[src/rtl/register_pkg.sv]
// Shared types for the register bank: per-cycle operation encoding and its decode.
package register_pkg;

    typedef enum logic [1:0] {
        OP_HOLD = 2'd0,
        OP_LOAD = 2'd1,
        OP_INC  = 2'd2,
        OP_DEC  = 2'd3
    } op_e;

    // Load wins; inc and dec together cancel to a hold.
    function automatic op_e decode_op(input logic write, input logic inc, input logic dec);
        if (write)
            return OP_LOAD;
        if (inc && !dec)
            return OP_INC;
        if (dec && !inc)
            return OP_DEC;
        return OP_HOLD;
    endfunction

endpackage

[src/rtl/register_inc_cell.sv]
// One counter channel: load/inc/dec by step with wrap or saturate, boundary flag.
// Sticky overflow flag present only when REGISTER_BANK_INC_OVF_EN is defined.
module register_inc_cell
    import register_pkg::*;
#(
    parameter int unsigned N        = 8,
    parameter int unsigned STEP_W   = 2,
    parameter int unsigned SATURATE = 0
) (
    input  logic              clk,
    input  logic              rst,
    input  logic              sel,
    input  op_e               op,
    input  logic [STEP_W-1:0] step,
    input  logic [N-1:0]      data_in,
    output logic [N-1:0]      value,
    output logic              wrap
`ifdef REGISTER_BANK_INC_OVF_EN
    ,
    input  logic              ovf_clr,
    output logic              ovf
`endif
);

    logic [N:0]   sum;
    logic [N:0]   diff;
    logic [N-1:0] nxt_value;
    logic         nxt_wrap;

    // Next value; bit N of sum/diff is the carry/borrow out of the range.
    always_comb begin
        sum       = {1'b0, value} + (N+1)'(step);
        diff      = {1'b0, value} - (N+1)'(step);
        nxt_value = value;
        nxt_wrap  = 1'b0;
        if (sel) begin
            case (op)
                OP_LOAD: nxt_value = data_in;
                OP_INC: begin
                    nxt_wrap  = sum[N];
                    nxt_value = (SATURATE != 0 && sum[N]) ? '1 : sum[N-1:0];
                end
                OP_DEC: begin
                    nxt_wrap  = diff[N];
                    nxt_value = (SATURATE != 0 && diff[N]) ? '0 : diff[N-1:0];
                end
                default: ;
            endcase
        end
    end

    always_ff @(posedge clk or posedge rst) begin
        if (rst) begin
            value <= '0;
            wrap  <= 1'b0;
        end else begin
            value <= nxt_value;
            wrap  <= nxt_wrap;
        end
    end

`ifdef REGISTER_BANK_INC_OVF_EN
    // A new boundary event takes precedence over a coincident clear.
    always_ff @(posedge clk or posedge rst) begin
        if (rst)
            ovf <= 1'b0;
        else
            ovf <= nxt_wrap | (ovf & ~ovf_clr);
    end
`endif

endmodule

[src/rtl/register_bank_inc.sv]
// Bank of CHANNELS step counters with one write channel and one gated read port per cycle.
// Optional sticky per-channel overflow flags: define REGISTER_BANK_INC_OVF_EN.
module register_bank_inc
    import register_pkg::*;
#(
    parameter int unsigned N        = 8,
    parameter int unsigned CHANNELS = 4,
    parameter int unsigned STEP_W   = 2,
    parameter int unsigned SATURATE = 0
) (
    input  logic                        clk,
    input  logic                        rst,
    input  logic                        write,
    input  logic                        inc,
    input  logic                        dec,
    input  logic [STEP_W-1:0]           step,
    input  logic [$clog2(CHANNELS)-1:0] sel_w,
    input  logic                        read,
    input  logic [$clog2(CHANNELS)-1:0] sel_r,
    input  logic [N-1:0]                data_in,
    output logic [N-1:0]                data_out,
    output logic [CHANNELS-1:0]         zero,
    output logic                        wrap
`ifdef REGISTER_BANK_INC_OVF_EN
    ,
    output logic [CHANNELS-1:0]         ovf,
    input  logic [CHANNELS-1:0]         ovf_clr
`endif
);

    localparam int unsigned SEL_W = $clog2(CHANNELS);

    op_e                 op;
    logic [N-1:0]        vals [CHANNELS];
    logic [CHANNELS-1:0] cell_wrap;

    assign op = decode_op(write, inc, dec);

    for (genvar i = 0; i < CHANNELS; i++) begin : g_cell
        register_inc_cell #(
            .N        (N),
            .STEP_W   (STEP_W),
            .SATURATE (SATURATE)
        ) u_cell (
            .clk     (clk),
            .rst     (rst),
            .sel     (sel_w == SEL_W'(i)),
            .op      (op),
            .step    (step),
            .data_in (data_in),
            .value   (vals[i]),
            .wrap    (cell_wrap[i])
`ifdef REGISTER_BANK_INC_OVF_EN
            ,
            .ovf_clr (ovf_clr[i]),
            .ovf     (ovf[i])
`endif
        );
        assign zero[i] = (vals[i] == '0);
    end

    // Only the selected cell can raise its flag, so the OR is still a single pulse.
    assign wrap = |cell_wrap;

    // Out-of-range sel_r matches no channel and reads back zero.
    always_comb begin
        data_out = '0;
        if (read) begin
            for (int i = 0; i < CHANNELS; i++) begin
                if (sel_r == SEL_W'(i))
                    data_out = vals[i];
            end
        end
    end

endmodule

[config.mk]
export PLATFORM = asap7
export DESIGN_NAME = register_bank_inc
export DESIGN_NICKNAME = d
export VERILOG_FILES = /design/src/rtl/register_pkg.sv /design/src/rtl/register_inc_cell.sv /design/src/rtl/register_bank_inc.sv
export SDC_FILE = /design/constraint.sdc
export NUM_CORES = 1
export LEC_CHECK = 0
export BUFFER_PORTS_ARGS = -buffer_cell BUFx2_ASAP7_75t_R
export CAP_MARGIN = 20
export CORE_MARGIN = 1.2
export CORE_UTILIZATION = 30
export CORNER = TC
export CTS_CLUSTER_DIAMETER = 8
export CTS_CLUSTER_SIZE = 14
export DETAILED_ROUTE_END_ITERATION = 6
export GPL_TIMING_DRIVEN = 0
export HOLD_SLACK_MARGIN = 8.0
export PLACE_DENSITY_LB_ADDON = 0.15
export SLEW_MARGIN = 20
export SYNTH_ARGS = -nofsm -noshare
export SYNTH_HDL_FRONTEND = slang
export SYNTH_SLANG_ARGS = --single-unit
[constraint.sdc]
# times in ps, capacitances in fF
create_clock -name clk -period 880 [get_ports clk]
set_input_delay 88 -clock clk [delete_from_list [all_inputs] [get_ports clk]]
set_output_delay 88 -clock clk [all_outputs]
set_load 2 [all_outputs]
==> impl_metrics.py, run 1 <==
metrics = {
    "status": {
        "status": "complete, no violations",
    },
    "setup_path": {
        "reg2reg_from": "g_cell[0].u_cell.value[0]$_DFFE_PP0P_",
        "crit_slowest_cell": "OR5x1",
        "crit_family": "buffers and inverters",
        "critPathLaunchType": "input port",
        "cp_num_buf_inv": 3,
        "slowest_delay_ps": 69,
        "crit_start": "step[1]",
        "end_kind": "flop",
        "crit_path_max_fanout": 9,
        "crit_chain": "BUFx2 -> INVx1 -> FAx1 -> INVx1 -> OR5x1 -> OR4x1 -> OA211x2 -> OAI21x1",
        "cpMostUsedCell": "INVx1",
        "cp_data_required_time_ps": 920,
        "worstPathArrival_ps": 443,
        "worstSetupPathType": "in -> reg",
    },
    "detailed_routing": {
        "firstDrtPassIters": 4,
        "viasPerCell": 7.80,
        "via_count": 4514,
        "wl_per_cell_um": 2.76,
        "drc_errors": 0,
        "drt_wl_total_mm": 1.60,
        "drt_iter0_markers": 195,
        "drtAntennaViolNets": 0,
    },
    "cts": {
        "numCtsBuffers": 5,
        "cts-root-buf": "BUFx4",
        "clkLatencyLatePin_ps": 58,
        "postCtsSetupBuffers": 0,
        "cts_tree": "done",
        "h-tree-depth": 2,
        "numClockSinks": 36,
        "cts-resized-gates": 0,
        "clkTransAtPathRegs_ps": 25,
        "ctsLongestPathBuffers": 2,
        "cts_hold_buf": 0,
    },
    "synth": {
        "yosysSeqAreaShare_pct": 26.6,
        "yosysTopAreaCell": "DFFASRHQNx1",
        "yosysTopAreaCellShare_pct": 26.6,
        "synth_warnings": 1,
        "synth_commonest_cells": "49 x INVx1, 36 x AO21x1, 36 x DFFASRHQNx1, 31 x NAND2x1, 23 x AND3x1",
        "synth_area_um2": 51.2,
        "avgSynthCellArea_um2": 0.125,
        "synth-async-reset-ratio_pct": 100,
        "synth_flop_cell": "DFFASRHQNx1",
        "synth_most_common_cell": "INVx1",
        "synthCells": 409,
        "synth.area.top_cells": "DFFASRHQNx1 27%, AO21x1 6.1%, NAND2x1 5.3%",
        "ys_seq_elements": 36,
        "synth_cell_types": 40,
    },
    "place": {
        "place_ws_ps": 411,
        "hpwlAfterDp_mm": 1.18,
        "place.port_buffers": 32,
        "place.gp.congestion": 0.631,
    },
    "die": {
        "io_pins": 33,
        "die_area_um2": 239,
        "die_w_um": 15.5,
        "num_rows": 47,
        "start_util_pct": 31.0,
        "core_area_um2": 165,
        "die_h_um": 15.5,
    },
    "sta": {
        "setup_ws_ps": 478,
        "worst_pin_slew_ps": 113,
        "hold_viol": 0,
        "clock_skew_ps": 1.21,
        "relSlewSlack_pct": 64.7,
        "timing.final.crit_share_pct": 45.7,
        "min_period_ps": 402,
        "rsz0062_at_grt": "false",
        "max_freq_mhz": 2480,
        "setup_viol": 0,
        "slew_viol_final": 0,
        "setup_tns_ps": 0,
    },
    "power": {
        "p_leak_uw": 0.0400,
        "ir_drop_mv": 0.728,
        "power_uw": 201,
        "cellPowerDensity_nw_per_um2": 3410,
    },
    "layout": {
        "area_delta_synth_final_pct": 15.1,
        "diodes": 0,
        "drive_above_1_share_pct": 32.6,
        "layout.nets": 512,
        "fin_util_pct": 35.7,
    },
    "grt": {
        "grt_pass1_vias": 3846,
        "grt_overflow_total": 0,
        "grt_pass1_wl_mm": 2.33,
        "grt_use_total_pct": 7.95,
        "grt_max_degree": 22,
    },
    "flow_run": {
        "cap_viol_max_count": 0,
    },
    "min_path": {
        "holdCritPathClass": "in -> async",
    },
}
==> logic make-up after synthesis <==
group                    Yosys count  share of synthesized area, %
buffers and inverters             75                          8.76
other                              1                        0.0854
AND/OR/NAND/NOR                  124                          23.2
AO/OA/AOI/OAI                    151                          33.8
adder cells (fa/ha/maj)            9                          3.44
flip-flops                        36                          26.6
XOR/XNOR                          13                          4.07
==> per-layer routing <==
layer / GRT usage (%) / vias to the layer above / wire length (um)
M3: 14.6 / 320 / 722
M2: 20.8 / 2572 / 681
M5: 1.23 / 0 / 16
M7: 0 / - / 0
M6: 0 / 0 / 0
M4: 2.05 / 22 / 177
M1: - / 1600 / -
==> cell type report <==
type / count / area [um2]
repair buffers: 33 / 2.60
clock inverters: 1 / 0.0729
plain buffers: 26 / 2.35
flip-flops and latches: 36 / 13.6
inverters: 49 / 2.16
clock buffers: 7 / 0.787
multi-input cells: 297 / 33.1
fillers: 866 / 106
well taps: 94 / 2.74
tie cells: 36 / 1.57
==> power by group <==
group	internal [uW]	switching (uW)	leakage, uW	total, uW
Clock	16.6	18.5	0.00105	35.1
Sequential	52.1	14.9	0.00612	67.0
Combinational	46.3	52.7	0.0328	99.1
Total	115	86.1	0.0400	201
==> path summary, 6_finish.rpt <==
kind,endpoint,cells after the start,slack (ps)
max,g_cell[0].u_cell.value[7]$_DFFE_PP0P_,8,478
min in group clk,g_cell[2].u_cell.wrap$_DFF_PP0_,2,56
max reg2reg,g_cell[0].u_cell.value[7]$_DFFE_PP0P_,8,518
min reg2reg,g_cell[1].u_cell.value[1]$_DFFE_PP0P_,1,67
max in group asynchronous,g_cell[2].u_cell.value[6]$_DFFE_PP0P_,3,773
min,g_cell[1].u_cell.value[5]$_DFFE_PP0P_,2,41
==> flip-flops by register name (all words and copies together) (netlist names) <==
signal               flops
g_cell.u_cell.wrap       4
g_cell.u_cell.value     32
==> cells in the final DEF (no fill, tap or decap), types with 3 or more instances in the layout <==
cell         synthesis  final
INVx1               49     48
OAI21x1             12     12
AO21x1              36     36
OR2x2                4      4
AO221x1              7      7
OR3x1                9      9
NOR2x1               6      6
AOI21x1             14     14
AO32x1              16     16
AND4x1              13     13
TIEHIx1              1     36
AOI22x1              6      6
AO22x1               5      5
AND3x1              23     23
OA21x2              20     20
AND5x1               6      6
BUFx6f               3      3
AO222x2              4      4
XNOR2x2             12     12
DFFASRHQNx1         36     36
BUFx4                0      5
BUFx3                3      3
NAND2x1             31     31
OR4x1                7      7
BUFx2               19     52
AND2x2              17     17
FAx1                 8      8
OA22x2               5      5
OA211x2             20     20
==> through the flow <==
stage | hold WS [ps] | std cells | instance area (um2)
global route | 40.8 | 579 | 59.0
floorplan | 61.2 | 444 | 52.8
global placement | 68.4 | 570 | 57.8
CTS | 41.3 | 579 | 59.0
detailed placement | 67.0 | 571 | 58.1
finish | 40.6 | 579 | 59.0
No activity file was read; power rests on OpenSTA's default activity.
==> inputs of run 2 (changes only) <==
Clock period 880 ps to 380 ps, I/O delays scaled along.
==> impl_metrics.py, run 2 (synthesis results as in run 1) <==
metrics = {
    "die": {
        "io_pins": 33,
        "die_area_um2": 239,
        "die_h_um": 15.5,
        "num_rows": 47,
        "core_area_um2": 165,
        "start_util_pct": 31.0,
        "die_w_um": 15.5,
    },
    "layout": {
        "layout_commonest_cell": "BUFx2",
        "final_cells": 582,
        "final_cell_mix": "55 x BUFx2, 48 x INVx1, 36 x AO21x1, 36 x DFFASRHQNx1, 36 x TIEHIx1",
        "area_delta_synth_final_pct": 15.5,
        "layout.nets": 515,
        "top_register": "g_cell.u_cell.value",
        "diodes": 0,
        "fillers": 861,
        "largest_registers": "g_cell.u_cell.value (32), g_cell.u_cell.wrap (4)",
        "drive_above_1_share_pct": 33.0,
        "largest_register_ffs": 32,
        "stdcell_area_um2": 59.2,
    },
    "setup_path": {
        "cp_data_required_time_ps": 421,
        "cp_num_buf_inv": 2,
        "crit_path_max_fanout": 5,
        "crit_chain": "INVx1 -> NAND2x1 -> FAx1 -> INVx1 -> OR5x1 -> OR4x1 -> OA211x2 -> OAI21x1",
        "reg2reg_slack_ps": 17,
        "critPathLaunchType": "flop",
        "slowest_delay_ps": 77,
        "crit_family": "simple AND/OR/NAND/NOR gates",
        "cpMostUsedCell": "INVx1",
        "crit_slowest_cell": "DFFASRHQNx1",
        "worstPathArrival_ps": 404,
        "worstSetupPathType": "reg -> reg",
        "end_kind": "flop",
    },
    "flow_run": {
        "cap_viol_max_count": 0,
    },
    "power": {
        "ir_drop_mv": 1.69,
        "power_uw": 466,
        "p_leak_uw": 0.0402,
        "cellPowerDensity_nw_per_um2": 7880,
    },
    "sta": {
        "clock_skew_ps": 1.39,
        "rsz0062_at_grt": "false",
        "relSlewSlack_pct": 64.4,
        "max_freq_mhz": 2760,
        "setup_viol": 0,
        "hold_viol": 0,
        "min_period_ps": 363,
        "timing.final.crit_share_pct": 95.5,
        "slew_viol_final": 0,
        "worst_pin_slew_ps": 114,
    },
    "detailed_routing": {
        "drtAntennaViolNets": 0,
        "via_count": 4549,
        "wl_per_cell_um": 2.75,
        "viasPerCell": 7.82,
        "firstDrtPassIters": 4,
        "drt_iter0_markers": 116,
        "drt_wl_total_mm": 1.60,
        "drc_errors": 0,
    },
    "place": {
        "place.gp.congestion": 0.631,
        "dpl.cell_count": 571,
        "placed_cell_area_um2": 58.1,
        "hpwlAfterDp_mm": 1.18,
        "place.port_buffers": 32,
    },
    "grt": {
        "grt_pass1_vias": 3852,
        "grt_max_degree": 22,
        "grt_overflow_total": 0,
        "grt_pass1_wl_mm": 2.33,
        "grt_use_total_pct": 7.95,
    },
    "cts": {
        "numClockSinks": 36,
        "cts_tree": "done",
        "clkLatencyLatePin_ps": 58,
        "clkTransAtPathRegs_ps": 25,
        "h-tree-depth": 2,
        "numCtsBuffers": 5,
        "postCtsSetupBuffers": 0,
        "ctsLongestPathBuffers": 2,
        "cts-root-buf": "BUFx4",
    },
    "status": {
        "status": "complete, no violations",
    },
    "min_path": {
        "holdCritPathClass": "in -> reg",
    },
}
[run 2: cell types whose count changed in the layout (fill, tap and decap cells not counted), sizes merged]
cell  delta
BUF      +3
[run 2: final timing paths]
check	cells past startpoint	startpoint	to
setup / recovery	8	g_cell[0].u_cell.value[0]$_DFFE_PP0P_	g_cell[0].u_cell.value[7]$_DFFE_PP0P_
hold / removal	3	sel_w[0]	g_cell[2].u_cell.wrap$_DFF_PP0_
setup reg to reg	8	g_cell[0].u_cell.value[0]$_DFFE_PP0P_	g_cell[0].u_cell.value[7]$_DFFE_PP0P_
hold reg to reg	1	g_cell[1].u_cell.value[1]$_DFFE_PP0P_	g_cell[1].u_cell.value[1]$_DFFE_PP0P_
max in group asynchronous	5	rst	g_cell[2].u_cell.value[3]$_DFFE_PP0P_
min in group asynchronous	4	rst	g_cell[1].u_cell.value[5]$_DFFE_PP0P_
[run 2: layout make-up]
class	count	area, um2	share of cell area [%]
multi-input combinational	297	33.1	55.8
sequential	36	13.6	23.1
timing repair buffer	36	2.81	4.75
tap	94	2.74	4.63
buffer	26	2.35	3.97
inverter	49	2.16	3.65
tie	36	1.57	2.66
clock buffer	7	0.787	1.33
clock inverter	1	0.0729	0.123
[run 2: per-layer routing]
layer  part of all wire (%)  GRT usage [%]  wire, um  vias up
M7                        0              0         0        -
M6                        0              0         0        0
M5                      1.1           1.23        17        0
M4                       11           2.05       180       20
M3                       45           14.6       718      323
M2                       43           20.8       683     2600
M1                        -              -         -     1606
[run 2: worst reg2reg max path, stage delays in order (launching register included)]
cell	delay, ps
DFFASRHQNx1	77
INVx1	23
NAND2x1	15
FAx1	41
INVx1	27
OR5x1	69
OR4x1	43
OA211x2	37
OAI21x1	13
[run 2: stage by stage]
step | TNS, ps | utilization (%) | setup WS (ps) | hold slack [ps]
2_1_floorplan | 0 | - | 38.0 | 33.5
3_3_place_gp | -78.4 | 35.0 | -36.2 | 68.4
3_5_place_dp | -84.9 | 35.2 | -38.6 | 59.2
4_1_cts | 0 | 35.8 | 18.3 | 8.15
5_1_grt | 0 | 35.8 | 2.93 | 17.8
6_report | 0 | 35.8 | 17.2 | 21.0
[run 2: what timing repair did]
| item | 4_1_cts | 5_1_grt |
|---|---|---|
| hold endpoints to repair | 16 | 1 |
| gates resized for setup | 0 | 0 |
| endpoints found under the setup margin | 0 | 0 |
| hold buffers | 2 | 1 |
[run 2: where the power goes]
group	total, uW	switching (uW)	internal (uW)
Sequential	155	34.7	121
Combinational	230	122	108
Clock	81.1	42.7	38.4
Total	466	200	267
